[src/rtl/fake_differential_rx.sv]
// Pseudo-differential receiver: per-leg synchronizers, run-length glitch filter,
// and an ACQUIRE/LOCKED/FAULT tracker with a saturating fault-event counter.
module fake_differential_rx #(
  parameter int unsigned SYNC_STAGES = 2,
  parameter int unsigned FILTER_LEN  = 3,
  parameter int unsigned FAULT_LIMIT = 4,
  parameter int unsigned ERR_WIDTH   = 16
) (
  input  logic                 i_clk,
  input  logic                 i_rst_n,
  input  logic                 i_data_p,
  input  logic                 i_data_n,
  input  logic                 i_clear_err,
  output logic                 o_data,
  output logic                 o_valid,
  output logic                 o_fault,
  output logic [ERR_WIDTH-1:0] o_err_count
);

  localparam int unsigned RUN_W = $clog2(FILTER_LEN + 1);
  localparam int unsigned INV_W = $clog2(FAULT_LIMIT + 1);
  localparam logic [RUN_W-1:0] RUN_MAX = RUN_W'(FILTER_LEN);
  localparam logic [INV_W-1:0] INV_MAX = INV_W'(FAULT_LIMIT);

  typedef enum logic [1:0] {
    ST_ACQUIRE = 2'd0,
    ST_LOCKED  = 2'd1,
    ST_FAULT   = 2'd2
  } state_e;

  logic [SYNC_STAGES-1:0] p_sync_q, p_sync_d;
  logic [SYNC_STAGES-1:0] n_sync_q, n_sync_d;
  logic                   cand_q, cand_d;
  logic [RUN_W-1:0]       run_q, run_d;
  logic [INV_W-1:0]       inv_q, inv_d;
  state_e                 state_q, state_d;
  logic                   data_q, data_d;
  logic                   valid_q, valid_d;
  logic                   fault_q, fault_d;
  logic [ERR_WIDTH-1:0]   err_q, err_d;

  logic smp_p, smp_n, smp_valid, accept, fault_entry;

  // Filter, invalid-run tracking and state transitions for one consumed sample
  always_comb begin
    p_sync_d    = {p_sync_q[SYNC_STAGES-2:0], i_data_p};
    n_sync_d    = {n_sync_q[SYNC_STAGES-2:0], i_data_n};
    cand_d      = cand_q;
    run_d       = run_q;
    inv_d       = inv_q;
    state_d     = state_q;
    data_d      = data_q;
    err_d       = err_q;
    accept      = 1'b0;
    fault_entry = 1'b0;

    smp_p     = p_sync_q[SYNC_STAGES-1];
    smp_n     = n_sync_q[SYNC_STAGES-1];
    smp_valid = smp_p ^ smp_n;

    if (smp_valid) begin
      inv_d = '0;
      if (smp_p != cand_q) begin
        cand_d = smp_p;
        run_d  = RUN_W'(1);
      end else if (run_q != RUN_MAX) begin
        run_d = run_q + RUN_W'(1);
      end
      // A reload to a full run (FILTER_LEN == 1) still counts as reaching the limit
      accept = (run_d == RUN_MAX) && ((run_q != RUN_MAX) || (cand_d != cand_q));
    end else begin
      run_d = '0;
      if (inv_q != INV_MAX) begin
        inv_d = inv_q + INV_W'(1);
      end
      fault_entry = (inv_d == INV_MAX) && (inv_q != INV_MAX) && (state_q != ST_FAULT);
    end

    if (accept) begin
      data_d = cand_d;
    end

    case (state_q)
      ST_ACQUIRE: begin
        if (fault_entry) begin
          state_d = ST_FAULT;
        end else if (accept) begin
          state_d = ST_LOCKED;
        end
      end
      ST_LOCKED: begin
        if (fault_entry) begin
          state_d = ST_FAULT;
        end
      end
      ST_FAULT: begin
        if (smp_valid) begin
          state_d = accept ? ST_LOCKED : ST_ACQUIRE;
        end
      end
      default: state_d = ST_ACQUIRE;
    endcase

    valid_d = (state_d == ST_LOCKED);
    fault_d = (state_d == ST_FAULT);

    // Clear wins over a coincident fault entry
    if (i_clear_err) begin
      err_d = '0;
    end else if (fault_entry && (err_q != {ERR_WIDTH{1'b1}})) begin
      err_d = err_q + ERR_WIDTH'(1);
    end
  end

  always_ff @(posedge i_clk or negedge i_rst_n) begin
    if (!i_rst_n) begin
      p_sync_q <= '0;
      n_sync_q <= '0;
      cand_q   <= 1'b0;
      run_q    <= '0;
      inv_q    <= '0;
      state_q  <= ST_ACQUIRE;
      data_q   <= 1'b0;
      valid_q  <= 1'b0;
      fault_q  <= 1'b0;
      err_q    <= '0;
    end else begin
      p_sync_q <= p_sync_d;
      n_sync_q <= n_sync_d;
      cand_q   <= cand_d;
      run_q    <= run_d;
      inv_q    <= inv_d;
      state_q  <= state_d;
      data_q   <= data_d;
      valid_q  <= valid_d;
      fault_q  <= fault_d;
      err_q    <= err_d;
    end
  end

  assign o_data      = data_q;
  assign o_valid     = valid_q;
  assign o_fault     = fault_q;
  assign o_err_count = err_q;

endmodule

[config.mk]
export PLATFORM = ihp-sg13g2
export DESIGN_NAME = fake_differential_rx
export DESIGN_NICKNAME = d
export VERILOG_FILES = /design/src/rtl/fake_differential_rx.sv
export SDC_FILE = /design/constraint.sdc
export NUM_CORES = 1
export LEC_CHECK = 0
export BUFFER_PORTS_ARGS = -buffer_cell sg13g2_buf_2
export CAP_MARGIN = 20
export CELL_PAD_IN_SITES_DETAIL_PLACEMENT = 0
export CELL_PAD_IN_SITES_GLOBAL_PLACEMENT = 1
export CORE_ASPECT_RATIO = 1.1
export CORE_MARGIN = 20
export CORE_UTILIZATION = 49
export CTS_BUF_LIST = sg13g2_buf_4
export DETAILED_ROUTE_END_ITERATION = 16
export GPL_TIMING_DRIVEN = 1
export PLACE_DENSITY = 0.95
export SLEW_MARGIN = 20
export SYNTH_ARGS = -nofsm -noshare
export SYNTH_HDL_FRONTEND = slang
export SYNTH_SLANG_ARGS = --single-unit
[constraint.sdc]
create_clock -name i_clk -period 1.97 [get_ports i_clk]
set_input_delay 0.2955 -clock i_clk [delete_from_list [all_inputs] [get_ports i_clk]]
set_output_delay 0.2955 -clock i_clk [all_outputs]
set_load 0.005 [all_outputs]
[ihp-sg13g2_excerpts/config.mk]
# Excerpt of ihp-sg13g2/config.mk
# The design's config.mk overrides what is set with ?=.
export DONT_USE_CELLS += \
sg13g2_lgcp_1 \
sg13g2_sighold \
sg13g2_slgcp_1 \
sg13g2_dfrbp_2
export IO_PLACER_V ?= Metal2
export IO_PLACER_H ?= Metal3
export MIN_ROUTING_LAYER    ?= Metal2
export MAX_ROUTING_LAYER    ?= Metal5
[ihp-sg13g2_excerpts/tech.lef]
# Excerpt of ihp-sg13g2/lef/sg13g2_tech.lef
LAYER Metal1
  TYPE ROUTING ;
  DIRECTION HORIZONTAL ;
  PITCH 0.42 ;
  WIDTH 0.16 ;
END Metal1
LAYER Metal2
  TYPE ROUTING ;
  DIRECTION VERTICAL ;
  PITCH 0.48 ;
  WIDTH 0.20 ;
END Metal2
LAYER Metal3
  TYPE ROUTING ;
  DIRECTION HORIZONTAL ;
  PITCH 0.42 ;
  WIDTH 0.20 ;
END Metal3
LAYER Metal4
  TYPE ROUTING ;
  DIRECTION VERTICAL ;
  PITCH 0.48 ;
  WIDTH 0.20 ;
END Metal4
LAYER Metal5
  TYPE ROUTING ;
  DIRECTION HORIZONTAL ;
  PITCH 0.42 ;
  WIDTH 0.20 ;
END Metal5
# Excerpt of ihp-sg13g2/lef/sg13g2_stdcell.lef
SITE CoreSite
  CLASS CORE ;
  SIZE 0.48 BY 3.78 ;
END CoreSite
[ihp-sg13g2_excerpts/setRC.tcl]
# Excerpt of ihp-sg13g2/setRC.tcl
# kohm/um and pF/um, for estimates until the routed wires are extracted.
set_layer_rc -layer Metal2 -resistance 2.53519E-03 -capacitance 1.69121E-04
set_layer_rc -layer Metal3 -resistance 1.54329E-03 -capacitance 1.82832E-04
set_layer_rc -layer Metal4 -resistance 6.31424E-04 -capacitance 1.66454E-04
set_layer_rc -layer Metal5 -resistance 6.84051E-04 -capacitance 8.57431E-05
set_wire_rc -signal -resistance 2.07259E-03 -capacitance 1.73072E-04
set_wire_rc -clock -resistance 2.48603E-03 -capacitance 1.44812E-04
[ihp-sg13g2_excerpts/cells.lib]
/* Excerpt of the cell library that the flow read, with its values unchanged. It holds, for a
   selection of cell families, the type with the most total area after synthesis of run 1. Some
   cells of the worst setup path after layout of run 1 are included. Some of that path's arcs have
   their delay table, with only the index points near the path's slews and loads. Of an arc's
   conditions, only those that set its delay on the path are kept. The other tables are samples, cut
   to their first index points. Other cells, attributes and tables are omitted. */
/* ihp-sg13g2/lib/sg13g2_stdcell_typ_1p20V_25C.lib */
library (sg13g2_stdcell_typ_1p20V_25C) {
  delay_model : table_lookup;
  capacitive_load_unit (1,pf);
  leakage_power_unit : "1pW";
  time_unit : "1ns";
  voltage_unit : "1V";
  nom_temperature : 25;
  nom_voltage : 1.2;
  operating_conditions (sg13g2_stdcell_typ_1p20V_25C) {
    process : 1;
    temperature : 25;
    voltage : 1.2;
  }
  lu_table_template (TIMING_DELAY_7x7ds1) {
    variable_1 : input_net_transition;
    variable_2 : total_output_net_capacitance;
  }
  power_lut_template (passive_POWER_7x1ds1) {
    variable_1 : input_transition_time;
  }
  cell (sg13g2_a21oi_1) {
    area : 9.072;
    cell_leakage_power : 114.477;
    pin (Y) {
      direction : "output";
      function : "!((A1*A2)+B1)";
      timing () {
        related_pin : "A2";
        timing_sense : negative_unate;
        timing_type : combinational;
        cell_rise (TIMING_DELAY_7x7ds1) {
          index_1 ("0.0186, 0.0966, 0.174");
          index_2 ("0.001, 0.0234, 0.039");
          values ( \
            "0.0549455, 0.186451, 0.276798", \
            "0.0831245, 0.219637, 0.310125", \
            "0.100136, 0.247476, 0.338835" \
          );
        }
      }
    }
    pin (A1) {
      direction : "input";
      capacitance : 0.00301392;
    }
    pin (A2) {
      direction : "input";
      capacitance : 0.00304949;
    }
    pin (B1) {
      direction : "input";
      capacitance : 0.00287829;
    }
  }
  cell (sg13g2_buf_1) {
    area : 7.2576;
    pin (X) {
      direction : "output";
      function : "A";
      timing () {
        related_pin : "A";
        timing_sense : positive_unate;
        timing_type : combinational;
        cell_fall (TIMING_DELAY_7x7ds1) {
          index_1 ("0.0966, 0.174, 0.3294");
          index_2 ("0.0234, 0.039, 0.0648");
          values ( \
            "0.142136, 0.177085, 0.234525", \
            "0.163464, 0.198522, 0.256115", \
            "0.194589, 0.229552, 0.287209" \
          );
        }
      }
    }
    pin (A) {
      direction : "input";
      capacitance : 0.00226339;
    }
  }
  cell (sg13g2_dfrbpq_1) {
    area : 48.9888;
    cell_leakage_power : 510.516;
    pin (Q) {
      direction : "output";
      function : "IQ";
      timing () {
        related_pin : "CLK";
        timing_sense : non_unate;
        timing_type : rising_edge;
        cell_rise (TIMING_DELAY_7x7ds1) {
          index_1 ("0.0186, 0.0966");
          index_2 ("0.0234, 0.039, 0.0648");
          values ( \
            "0.221556, 0.264872, 0.336742", \
            "0.259702, 0.303134, 0.374646" \
          );
        }
      }
    }
    pin (CLK) {
      direction : "input";
      capacitance : 0.00276968;
      internal_power () {
        rise_power (passive_POWER_7x1ds1) {
          index_1 ("0.0186, 0.0966");
          values ( \
            "0.0110468, 0.0106605" \
          );
        }
      }
    }
    pin (D) {
      direction : "input";
      capacitance : 0.00141962;
    }
    pin (RESET_B) {
      direction : "input";
      capacitance : 0.00508666;
    }
    ff (IQ,IQN) {
      clear : "RESET_B'";
      clocked_on : "CLK";
      next_state : "D";
    }
  }
  cell (sg13g2_nor2_1) {
    area : 7.2576;
    cell_leakage_power : 82.9235;
    pin (Y) {
      direction : "output";
      function : "!(A+B)";
    }
    pin (A) {
      direction : "input";
      capacitance : 0.00304068;
    }
    pin (B) {
      direction : "input";
      capacitance : 0.00291906;
    }
  }
  cell (sg13g2_nor3_1) {
    area : 9.072;
    pin (Y) {
      direction : "output";
      function : "!(A+B+C)";
      timing () {
        related_pin : "A";
        timing_sense : negative_unate;
        timing_type : combinational;
        cell_rise (TIMING_DELAY_7x7ds1) {
          index_1 ("0.0966, 0.174, 0.3294");
          index_2 ("0.001, 0.0234, 0.039");
          values ( \
            "0.10234, 0.302984, 0.439952", \
            "0.117871, 0.324683, 0.461865", \
            "0.138629, 0.36402, 0.503558" \
          );
        }
      }
    }
    pin (A) {
      direction : "input";
      capacitance : 0.00301098;
    }
    pin (B) {
      direction : "input";
      capacitance : 0.00302226;
    }
    pin (C) {
      direction : "input";
      capacitance : 0.00289876;
    }
  }
  cell (sg13g2_o21ai_1) {
    area : 9.072;
    pin (Y) {
      direction : "output";
      function : "!((A1+A2)*B1)";
      timing () {
        related_pin : "B1";
        timing_sense : negative_unate;
        timing_type : combinational;
        when : "(!A1 * A2)";
        cell_fall (TIMING_DELAY_7x7ds1) {
          index_1 ("0.0966, 0.174, 0.3294");
          index_2 ("0.001, 0.0234");
          values ( \
            "0.0513187, 0.164905", \
            "0.0623565, 0.198658", \
            "0.0764785, 0.250706" \
          );
        }
      }
    }
    pin (A1) {
      direction : "input";
      capacitance : 0.00337155;
    }
    pin (A2) {
      direction : "input";
      capacitance : 0.0033406;
    }
    pin (B1) {
      direction : "input";
      capacitance : 0.00320963;
    }
  }
  cell (sg13g2_or3_1) {
    area : 12.7008;
    pin (X) {
      direction : "output";
      function : "(A+B+C)";
      timing () {
        related_pin : "C";
        timing_sense : positive_unate;
        timing_type : combinational;
        cell_fall (TIMING_DELAY_7x7ds1) {
          index_1 ("0.0966, 0.174, 0.3294");
          index_2 ("0.001, 0.0234, 0.039");
          values ( \
            "0.141305, 0.216676, 0.254781", \
            "0.164365, 0.241043, 0.27962", \
            "0.199386, 0.278259, 0.316905" \
          );
        }
      }
    }
    pin (A) {
      direction : "input";
      capacitance : 0.00259423;
    }
    pin (B) {
      direction : "input";
      capacitance : 0.00252763;
    }
    pin (C) {
      direction : "input";
      capacitance : 0.00240308;
    }
  }
  cell (sg13g2_xor2_1) {
    area : 14.5152;
    cell_leakage_power : 184.817;
    pin (X) {
      direction : "output";
      function : "(A^B)";
      timing () {
        related_pin : "A";
        timing_sense : non_unate;
        timing_type : combinational;
        cell_fall (TIMING_DELAY_7x7ds1) {
          index_1 ("0.0966, 0.174");
          index_2 ("0.001, 0.0234, 0.039");
          values ( \
            "0.0733045, 0.176361, 0.240873", \
            "0.0923282, 0.208669, 0.275815" \
          );
        }
      }
    }
    pin (A) {
      direction : "input";
      capacitance : 0.00574527;
    }
    pin (B) {
      direction : "input";
      capacitance : 0.00513561;
    }
  }
}
# == Word-level counts from Yosys, hierarchy flattened ==
# Index checks and enable logic that the tools add are counted.
# word_totals
out_inout_bits,19
ff_bits,31
# op_classes
n_eq_ne,12
mux,20
reduce_logical,7
n_addsub,3
n_bitwise,1
# op_table
op,n
16-bit two-way mux,2
"16-bit by 1-bit adder with 16-bit output, second input constant",1
2-bit two-way mux,8
"16-bit != test, second input constant",1
3-bit two-way mux,3
"2-bit == test, second input constant",3
1-bit two-way mux,6
2-bit one-hot mux with 3 select lines,1
"2-bit by 1-bit == test with 1-bit output, second input constant",2
1-bit logical AND,4
"2-bit != test, second input constant",2
"3-bit by 1-bit adder with 3-bit output, second input constant",1
"3-bit == test, second input constant",1
"3-bit != test, second input constant",1
"2-bit by 1-bit adder with 2-bit output, second input constant",1
2-bit logical NOT,1
1-bit != test,2
2-bit nonzero test,1
1-bit logical OR,1
1-bit bitwise XOR,1

# == Depth between registers and ports, before layout ==
# Gate-level depths: netlist of run 1.
# depth
ltp_word,11
mapped_depth,6
depth_no_buf,5

# == Least setup slack after synthesis of run 1 ==
# Ideal clock, no wire load.
# synth_timing
path_type,register to register
startpoint,reg n_sync_q[1]
endpoint,reg err_q[14] (netlist: o_err_count[14])
path_buffers,0
arrival_ps,1030
path_slack_ps,815
period_less_slack_ps,1155
required_time_ps,1844
path_stages_with_launch,6
path_cell_list,dfrbpq_1 -> xor2_1 -> nor4_2 -> nand3_1 -> or3_1 -> a21oi_1
# synth_between
elab_chain_cells,4
# synth_lines
element,line_no,source
from (decl),32,"logic [SYNC_STAGES-1:0] n_sync_q, n_sync_d;"
from (signal assigned),129,n_sync_q <= n_sync_d;
1-bit bitwise XOR,59,smp_valid = smp_p ^ smp_n;
1-bit two-way mux,61,if (smp_valid) begin
1-bit logical AND,110,end else if (fault_entry && (err_q != {ERR_WIDTH{1'b1}})) begin
2-bit nonzero test (no source line),--,
to (signal assigned),137,err_q <= err_d;
to (decl),40,"logic [ERR_WIDTH-1:0] err_q, err_d;"
# No other way between the ends.
# A chain may end at the register's enable or synchronous reset.

# == Worst setup path after layout of run 1 ==
# layout_timing
startpoint,reg n_sync_q[1]
endpoint,reg err_q[2] (netlist: o_err_count[2])
# The elaborated chain is that of the path after synthesis.

# == The excerpt's cells in the synthesized netlist of run 1 ==
# synth_cell_usage
cell,n,area_um2
dfrbpq_1,29,1420.7
xor2_1,8,116.1
nor2_1,14,101.6
a21oi_1,11,99.8
o21ai_1,9,81.6
or3_1,4,50.8
nor3_1,5,45.4
buf_1,2,14.5
other types (14),53,531.6
all cells,135,2462.1

# == Worst setup path after layout of run 1, arc by arc ==
# Loads are pin plus wire capacitance. Wire resistance can move a delay away from a plain table lookup.
# layout_launch
path_type,register to register
launch_clk_at_ns,0.2119
# layout_arcs
cell,pins,edge_in_out,input_wire_delay_ns,input_slew_ns,load_pF,arc_delay_ns,out_arrival_ns
dfrbpq_1,CLK to Q,rise to rise,0.0000,0.0358,0.0254,0.2355,0.4474
xor2_1,A to X,rise to fall,0.0002,0.1091,0.0310,0.2128,0.6604
nor3_1,A to Y,fall to rise,0.0004,0.1923,0.0141,0.2424,0.9032
o21ai_1,B1 to Y,rise to fall,0.0001,0.2218,0.0222,0.2066,1.1098
buf_1,A to X,fall to fall,0.0002,0.1805,0.0294,0.1782,1.2883
or3_1,C to X,fall to fall,0.0001,0.0983,0.0057,0.1575,1.4459
a21oi_1,A2 to Y,fall to rise,0.0001,0.0414,0.0033,0.0770,1.5230
# layout_path_end
arrival_ns,1.5230
required_time_ns,2.0554
path_slack_ns,0.5324

==> results.cfg, run 1 <==
[critical_path]
crit_family = simple AND/OR/NAND/NOR gates
crit_arrival_ps = 1520
cpMaxStageDelayCell = dfrbpq_1
slowest_delay_ps = 240
cp.buffers_inverters = 1
cp_max_fo = 7
crit_type = flip-flop to flip-flop
cp-start-kind = flip-flop
critical_path.cell_chain = xor2_1, nor3_1, o21ai_1, buf_1, or3_1, a21oi_1
crit_path_end_kind = flip-flop
cp.required_ps = 2060

[floorplan]
io_pins = 24
num_rows = 18
dieArea_mm2 = 0.0123
dieWidth_um = 108
n_tap_cell = 0
start_util = 0.538
fp.dieH_um = 114
core_area_mm2 = 0.00457

[yosys]
synth_cell_type_count = 22
syn_nets = 140
ys_seq_elements = 29
ys_seq_area_frac = 0.577
yosysWarnings = 1
synth.avg_cell_area_um2 = 18.2
syn_inst = 135
netlist_area_mm2 = 0.00246

[sta]
fin_skew_ps = 4.09
min_period_ps = 1440
drv_fanout = 0
fmax_mhz = 696
finalHoldViolations = 0
rsz0062_at_grt = false
finalCritPeriodShare = 0.730
worst_slew_pin_slew_ps = 275
drv_slew = 0
setup_viol = 0
max_slew_margin = 0.890
setup_tns_ps = 0

[finish]
antenna_cells = 0
syn_to_final_growth_pct = 15.5
fill_cells = 247
final_nets = 178
fin_util = 0.622
drive_gt1_frac = 0.190

[clocking]
cts_root_buffer = buf_4
hold_buffers = 0
postCtsSetupBuffers = 0
cts.path.max_buffers = 2
ctsResizeCount = 0
numCtsBuffers = 9
htreeDepth = 3
clock_latency_ps = 210
cts.clk_slew.worst_paths_ps = 40
clock-sinks = 29
cts_tree = built

[detailed_routing]
ant_nets = 0
drc = 0
vias = 1063
via_per_inst = 6.11
wl_um = 4030
dr.pass1.iters = 4
wl_per_cell_um = 23.1
dr.first_iter.drc_count = 93

[worst_hold_path]
hp-class = input port to flip-flop

[job]
maxCapViolCount = 0

[global_route]
first_global_vias = 1036
antenna_found_initial = 0
grt_usage = 0.0507
grt_pass1_wl_um = 6540
gr-total-overflow = 0
grt_max_degree = 9

[place]
dp_hpwl_um = 3070
portBuffers = 23
gp_congestion = 0.496

[pwr]
p_per_area_mw_per_mm2 = 447
leakage_nw = 118
p_total_mw = 1.27
peakVddDrop_mv = 3.24

[outcome]
status = finished clean
## sequential cells by signal, indices dropped and copies added (netlist names)
register,cells
o_fault,1
o_err_count,16
cand_q,1
run_q,2
inv_q,3
n_sync_q,2
o_data,1
o_valid,1
p_sync_q,2
## area by class of cell
class,instances,area (um2),area share
Clock buffer,9,131,0.0459
Clock inverter,3,16.3,0.00574
Multi-Input combinational cell,94,969,0.341
Inverter,9,49.0,0.0172
Sequential cell,29,1420,0.499
Timing Repair Buffer,30,259,0.0912
## layer usage
layer	share of wire	track usage	routed length (um)
Metal5	0	0	0
Metal4	0.020	0	79
Metal3	0.38	0.0655	1520
Metal2	0.60	0.147	2430
## per-stage QoR
stage	cell area [um2]	std cells	worst slack, ps	hold slack, ps
final	2840	174	532	169
after global placement	2700	162	652	185
after CTS	2840	174	535	161
after global routing	2840	174	397	147
after detailed placement	2700	162	547	186
after floorplan	2460	135	815	184
## cells in the mapped netlist
| cell type | n | share of area |
|---|---|---|
| a21oi_1 | 11 | 0.041 |
| and2_1 | 4 | 0.015 |
| and4_1 | 4 | 0.024 |
| buf_1 | 2 | 0.0059 |
| buf_2 | 1 | 0.0037 |
| dfrbpq_1 | 29 | 0.58 |
| inv_1 | 9 | 0.020 |
| mux2_1 | 2 | 0.015 |
| nand2_1 | 8 | 0.024 |
| nand2b_1 | 1 | 0.0037 |
| nand3_1 | 5 | 0.018 |
| nand3b_1 | 3 | 0.015 |
| nand4_1 | 7 | 0.031 |
| nor2_1 | 14 | 0.041 |
| nor2b_1 | 4 | 0.015 |
| nor3_1 | 5 | 0.018 |
| nor4_2 | 1 | 0.0088 |
| o21ai_1 | 9 | 0.033 |
| or3_1 | 4 | 0.021 |
| or4_1 | 2 | 0.012 |
| xnor2_1 | 2 | 0.012 |
| xor2_1 | 8 | 0.047 |
## worst reg2reg max path: cells and delay by family (launching register included)
family,cells,stage delay [ps]
simple gates,2,400
buf+inv,1,180
xor+xnor,1,210
compound gates,2,290
flops,1,240
## cells in the final DEF (no fill, tap or decap), types with 3 or more instances in the layout
cell type,Yosys,final
a21oi_1,11,11
and2_1,4,4
and4_1,4,4
buf_1,2,7
buf_2,1,23
buf_4,0,9
dfrbpq_1,29,29
inv_1,9,12
nand2_1,8,8
nand3_1,5,5
nand3b_1,3,3
nand4_1,7,7
nor2_1,14,14
nor2b_1,4,4
nor3_1,5,5
o21ai_1,9,9
or3_1,4,4
xor2_1,8,8
## worst paths after layout
check | to | cells after the start | slack, ps | startpoint
worst max-delay path | o_err_count[2]$_DFFE_PN0P_ | 6 | 530 | n_sync_q[1]$_DFF_PN0_
worst min-delay path | n_sync_q[0]$_DFF_PN0_ | 1 | 170 | i_data_n
worst max register to register | o_err_count[2]$_DFFE_PN0P_ | 6 | 530 | n_sync_q[1]$_DFF_PN0_
worst min register to register | p_sync_q[1]$_DFF_PN0_ | 0 | 190 | p_sync_q[0]$_DFF_PN0_
max in group asynchronous | inv_q[1]$_DFF_PN0_ | 3 | 1200 | i_rst_n
min in group asynchronous | n_sync_q[1]$_DFF_PN0_ | 2 | 480 | i_rst_n
## cells by family after synthesis
kind of cell / share of synthesized area
mux: 0.0147
xor+xnor: 0.0590
flops: 0.577
simple gates: 0.246
compound gates: 0.0737
buf+inv: 0.0295
## power by group
group          internal, mW  switching [mW]
Sequential            0.853          0.0260
Combinational        0.0417          0.0408
Clock                 0.171           0.138
Total                  1.07           0.205
Note: power is estimated with default switching activity, not from simulation.
==> inputs of run 2 (changes only) <==
--- a/config.mk
+++ b/config.mk
@@ -11,11 +11,11 @@
 export CELL_PAD_IN_SITES_GLOBAL_PLACEMENT = 1
 export CORE_ASPECT_RATIO = 1.1
 export CORE_MARGIN = 20
-export CORE_UTILIZATION = 49
+export CORE_UTILIZATION = 41
 export CTS_BUF_LIST = sg13g2_buf_4
 export DETAILED_ROUTE_END_ITERATION = 16
 export GPL_TIMING_DRIVEN = 1
-export PLACE_DENSITY = 0.95
+export PLACE_DENSITY = 0.89
 export SLEW_MARGIN = 20
 export SYNTH_ARGS = -nofsm -noshare
 export SYNTH_HDL_FRONTEND = slang
==> constraint.sdc (replaced) <==
create_clock -name i_clk -period 1.15 [get_ports i_clk]
set_input_delay 0.1725 -clock i_clk [delete_from_list [all_inputs] [get_ports i_clk]]
set_output_delay 0.1725 -clock i_clk [all_outputs]
set_load 0.005 [all_outputs]
==> run 2 against run 1 <==
The run now ends with setup timing unresolved. Clock skew barely moved. Via count up 12%. First-iteration DRC count shrank 20%. Sequential share of layout area fell by 4.4 points. Maximum frequency increased by 23%. Non-clock buffer count increased by 30. Final area grew 9.7%. Critical path depth unchanged. Register-to-register slack got worse by 550 ps. Sequential power increased by 70%. Global-route usage fell by 0.060 points. Flip-flop and latch count unchanged. Largest cell class unchanged. Largest power group unchanged. Highest routed layer unchanged.
==> results.cfg, run 2 (same netlist as run 1, synthesis figures left out) <==
[outcome]
status = complete, but fails checks
violations = setup timing

[global_route]
first_global_vias = 1235
grt_usage = 0.0501
grt_max_degree = 9
antenna_found_initial = 0
grt_pass1_wl_um = 7420
gr-total-overflow = 0

[sta]
drv_slew = 0
fin_skew_ps = 3.71
worst_slew_pin_slew_ps = 181
hold_ws_ps = 44.7
min_period_ps = 1170
rsz0062_at_grt = true
finalCritPeriodShare = 1.02
setup_viol = 2
setup_tns_ps = -27.4
drv_fanout = 0
max_slew_margin = 0.928
setup_slack_ps = -18.1
fmax_mhz = 856
finalHoldViolations = 0

[finish]
final_nets = 208
syn_to_final_growth_pct = 26.8
final_cell_mix = 29 x dfrbpq_1, 29 x buf_2, 29 x buf_1
stdcell_count = 204
largest_reg_flops = 16
drive_gt1_frac = 0.225
antenna_cells = 0

[floorplan]
fp.dieH_um = 121
num_rows = 20
dieWidth_um = 114
core_area_mm2 = 0.00555
io_pins = 24
n_tap_cell = 0
dieArea_mm2 = 0.0138
start_util = 0.443

[detailed_routing]
wl_um = 4460
ant_nets = 0
dr.pass1.iters = 4
wl_metal4_um = 139
wl_metal3_um = 1970
wl_per_cell_um = 21.8
dr.first_iter.drc_count = 74
dr.max_layer_used = Metal4
wl_metal2_um = 2350
vias = 1192
drc = 0
via_per_inst = 5.84

[pwr]
p_per_area_mw_per_mm2 = 708
peakVddDrop_mv = 4.28
leakage_nw = 169

[worst_hold_path]
hp-class = input port to flip-flop

[critical_path]
cp-start-kind = flip-flop
crit_type = flip-flop to flip-flop
cp.buffers_inverters = 1
slowest_delay_ps = 210
crit_arrival_ps = 1260
crit_family = simple AND/OR/NAND/NOR gates
cpMaxStageDelayCell = nor4_2
cp_max_fo = 3
r2r_setup_slack_ps = -20
crit_path_end_kind = flip-flop
critical_path.cell_chain = nand3b_1, nor4_2, buf_1, nand3_1, or3_1, a21oi_2
cp.required_ps = 1240

[clocking]
clock-sinks = 29
cts.clk_slew.worst_paths_ps = 40
hold_buffers = 0
cts_tree = built
numCtsBuffers = 9
htreeDepth = 3
cts.path.max_buffers = 2
cts_root_buffer = buf_4
clock_latency_ps = 220

[place]
dp.cells = 187
dp_hpwl_um = 3510
gp_congestion = 0.496
post-place-ws_ps = -35.2
portBuffers = 23

[job]
maxCapViolCount = 0
run 2: cell types whose count changed in the layout (fill, tap and decap cells not counted), moves of 2 or more:
cell    delta
nor3_1     -2
buf_1     +22
buf_2      +6
nor3_2     +2
and4_1     -2
and4_2     +2
run 2: repair_timing:
item                                    4_1_cts  5_1_grt
setup buffers                                 2        3
gates resized for setup                       1        8
pin swaps                                     3        8
endpoints found under the setup margin        7       14
run 2: power by group:
part / internal, mW / switching (mW)
sequential: 1.46 / 0.0293
combinational: 0.0921 / 0.0918
clock: 0.293 / 0.241
total: 1.85 / 0.362
run 2: worst register-to-register path: cells and delay by family (launching register included):
kind | cells | stage delay (ps)
buf+inv | 1 | 120
compound gates | 1 | 70
flops | 1 | 180
simple gates | 4 | 670
run 2: path summary, 6_finish.rpt:
check | startpoint | endpoint | depth (start not counted)
worst max register to register | inv_q[2]$_DFF_PN0_ | o_err_count[14]$_DFFE_PN0P_ | 6
min in group asynchronous | i_rst_n | o_err_count[7]$_DFFE_PN0P_ | 1
worst min register to register | n_sync_q[0]$_DFF_PN0_ | n_sync_q[1]$_DFF_PN0_ | 0
worst min-delay path | i_data_n | n_sync_q[0]$_DFF_PN0_ | 1
worst max-delay path | inv_q[2]$_DFF_PN0_ | o_err_count[14]$_DFFE_PN0P_ | 6
max in group asynchronous | i_rst_n | o_err_count[13]$_DFFE_PN0P_ | 3
run 2: layout make-up:
class                           instances  area (um2)
Multi-Input combinational cell         94         992
Clock inverter                          3        16.3
Sequential cell                        29        1420
Timing Repair Buffer                   60         512
Inverter                                9        49.0
Clock buffer                            9         131
Fill cell                             299        2430
run 2: stage by stage:
step,area [um2],power [mW],utilization
global placement,2900,1.68,0.523
finish,3120,2.21,0.562
CTS,3070,2.22,0.552
floorplan,2460,1.59,-
global route,3120,2.30,0.562
detailed placement,2900,1.69,0.523
run 2: metal layers:
metal | global-route usage | up-vias
Metal1 | - | 630
Metal2 | 0.127 | 535
Metal3 | 0.0778 | 27
Metal4 | 0.00212 | 0
Metal5 | 0 | -
==> inputs of run 3 (changes only) <==
--- a/config.mk
+++ b/config.mk
@@ -5,13 +5,14 @@
 export SDC_FILE = /design/constraint.sdc
 export NUM_CORES = 1
 export LEC_CHECK = 0
+export ABC_AREA = 1
 export BUFFER_PORTS_ARGS = -buffer_cell sg13g2_buf_2
 export CAP_MARGIN = 20
 export CELL_PAD_IN_SITES_DETAIL_PLACEMENT = 0
 export CELL_PAD_IN_SITES_GLOBAL_PLACEMENT = 1
 export CORE_ASPECT_RATIO = 1.1
 export CORE_MARGIN = 20
-export CORE_UTILIZATION = 41
+export CORE_UTILIZATION = 40
 export CTS_BUF_LIST = sg13g2_buf_4
 export DETAILED_ROUTE_END_ITERATION = 16
 export GPL_TIMING_DRIVEN = 1
==> run 3 against run 2 <==
The flow still finishes with violations (setup timing). Worst setup slack lost 320 ps. Global-route usage is essentially flat. Synthesized cell count grew 29%. Worst hold slack lost 8.1 ps. Core utilization shrank 1.7 points. First-iteration DRC count shrank 14%. Area after synthesis grew 5.4%. Combinational power shrank 8%. Sequential share of layout area shrank 2.3 points. Clock skew grew 5.6 ps. Largest power group unchanged.
==> results.cfg, run 3 <==
[floorplan]
num_rows = 21
fp.dieH_um = 124
dieWidth_um = 117
io_pins = 24
start_util = 0.428
core_area_mm2 = 0.00606
dieArea_mm2 = 0.0145
n_tap_cell = 0

[yosys]
ys_seq_elements = 29
ys_seq_area_frac = 0.548
netlist_area_mm2 = 0.00259
yosysWarnings = 1
synth_cell_type_count = 19
synth.avg_cell_area_um2 = 14.9
synth_commonest_cells = 36 x nand2_1, 29 x dfrbpq_1, 24 x inv_1
synth.most_common_cell = nand2_1
synth_ff_type = dfrbpq_1
syn_inst = 174
ys_top_cells_by_area = dfrbpq_1 55%, nand2_1 10%, nor2_1 6.2%, nand3_1 5.6%, nor3_1 5.6%
yosysTopAreaCell = dfrbpq_1
syn_nets = 179
synth_top_area_share = 0.548

[sta]
finalHoldViolations = 0
hold_ws_ps = 36.6
max_slew_margin = 0.903
fmax_mhz = 673
setup_tns_ps = -5050
finalCritPeriodShare = 1.29
min_period_ps = 1490
fin_skew_ps = 9.30
worst_slew_pin_slew_ps = 244
rsz0062_at_grt = true
drv_fanout = 0
setup_viol = 16
setup_slack_ps = -336
drv_slew = 0

[critical_path]
cp_max_fo = 8
ff2ff_path_depth = 12
crit_start = o_err_count[0]$_DFFE_PN0P_
timing.rr.start = o_err_count[0]$_DFFE_PN0P_
r2r_setup_slack_ps = -340
slowest_delay_ps = 190
endpoint = o_err_count[12]$_DFFE_PN0P_
critical_path.cell_chain = nand2_2, nor3_2, nand4_1, nor3_2, nand4_1, nor3_2, nand3_1, nand2_2, nand2_2, buf_4, nand2_1, nand2_1
crit_arrival_ps = 1590
timing.rr.end = o_err_count[12]$_DFFE_PN0P_
cp.required_ps = 1260
cpMaxStageDelayCell = dfrbpq_2
crit_type = flip-flop to flip-flop
crit_path_end_kind = flip-flop
cp-start-kind = flip-flop

[detailed_routing]
vias = 1289
ant_nets = 0
via_per_inst = 5.07
dr.first_iter.drc_count = 64
dr.pass1.iters = 4
wl_um = 4760
wl_per_cell_um = 18.7
drc = 0

[finish]
multiInputGateArea_mm2 = 0.00101
fill_cells = 365
ff_latch_area_mm2 = 0.00143
final_nets = 254
final_cell_mix = 42 x buf_1, 36 x nand2_1, 30 x inv_1
drive_gt1_frac = 0.185
final_area_mm2 = 0.00330
fin_util = 0.545
largest_reg_flops = 16
final_common_cell = buf_1
stdcell_count = 254
syn_to_final_growth_pct = 27.3
antenna_cells = 0

[global_route]
grt_max_degree = 9
grt_pass1_wl_um = 7970
grt_usage = 0.0501
first_global_vias = 1383
antenna_found_initial = 0
gr-total-overflow = 0

[place]
place_area_mm2 = 0.00308
dp_hpwl_um = 3510
dp.cells = 233
portBuffers = 23
gp_congestion = 0.501
post-place-ws_ps = -313

[job]
maxCapViolCount = 0

[outcome]
status = complete, but fails checks
violations = setup timing

[clocking]
clock-sinks = 29
htreeDepth = 3
clock_latency_ps = 230
cts_tree = built
cts.path.max_buffers = 2
cts.clk_slew.worst_paths_ps = 40
cts_root_buffer = buf_4
numCtsBuffers = 9

[pwr]
p_total_mw = 2.22
p_per_area_mw_per_mm2 = 672
leakage_nw = 183
peakVddDrop_mv = 15.2

[worst_hold_path]
hp-class = input port to flip-flop
run 3: changes by cell type in the layout (fill, tap and decap cells not counted), moves of 11 or more:
cell,delta
nor3_1,+13
buf_1,+13
nand2_1,+28
inv_1,+18
nand3_1,+11
run 3: logic make-up (layout without fill, tap and decap cells):
| family | count (synthesis) | after routing | share of synthesized area |
|---|---|---|---|
| compound gates | 9 | 9 | 0.0315 |
| xor+xnor | 1 | 1 | 0.00559 |
| buf+inv | 29 | 109 | 0.0678 |
| flops | 29 | 29 | 0.548 |
| mux | 1 | 1 | 0.00699 |
| simple gates | 105 | 105 | 0.341 |
run 3: where the power goes:
group | switching [mW] | internal (mW)
clock | 0.269 | 0.304
combinational | 0.0920 | 0.0772
sequential | 0.0243 | 1.45
total | 0.385 | 1.83
run 3: worst max-delay path: cells and delay by family (launching register included):
kind	cells	cell delay, ps
buffers and inverters	1	100
AND/OR/NAND/NOR	11	1080
flip-flops	1	190
run 3: worst min-delay path by stage:
stage                               start  cells after the start  slack (ps)               endpoint
CTS                              i_data_n                      1          30  n_sync_q[0]$_DFF_PN0_
finish                           i_data_n                      1          40  n_sync_q[0]$_DFF_PN0_
global route                     i_data_n                      1          10  n_sync_q[0]$_DFF_PN0_
global placement    n_sync_q[0]$_DFF_PN0_                      0         180  n_sync_q[1]$_DFF_PN0_
floorplan           n_sync_q[0]$_DFF_PN0_                      0         180  n_sync_q[1]$_DFF_PN0_
detailed placement  p_sync_q[0]$_DFF_PN0_                      0         180  p_sync_q[1]$_DFF_PN0_
run 3: repair_timing:
action | in CTS | in global routing
resized for setup | 1 | 2
setup buffers | 4 | 1
endpoints found under the setup margin | 16 | 16
hold buffers | 0 | 0
run 3: cell type report:
type,instances,area share
clock buffer,9,0.0396
clock inverter,7,0.0115
inverter,24,0.0401
multi-input combinational,116,0.305
sequential,29,0.432
timing repair buffer,69,0.171
run 3: per-layer routing:
| metal | track usage | wire length, um | vias up |
|---|---|---|---|
| Metal1 | - | - | 741 |
| Metal2 | 0.133 | 2620 | 536 |
| Metal3 | 0.0751 | 2080 | 12 |
| Metal4 | 0 | 55 | 0 |
| Metal5 | 0 | 0 | - |
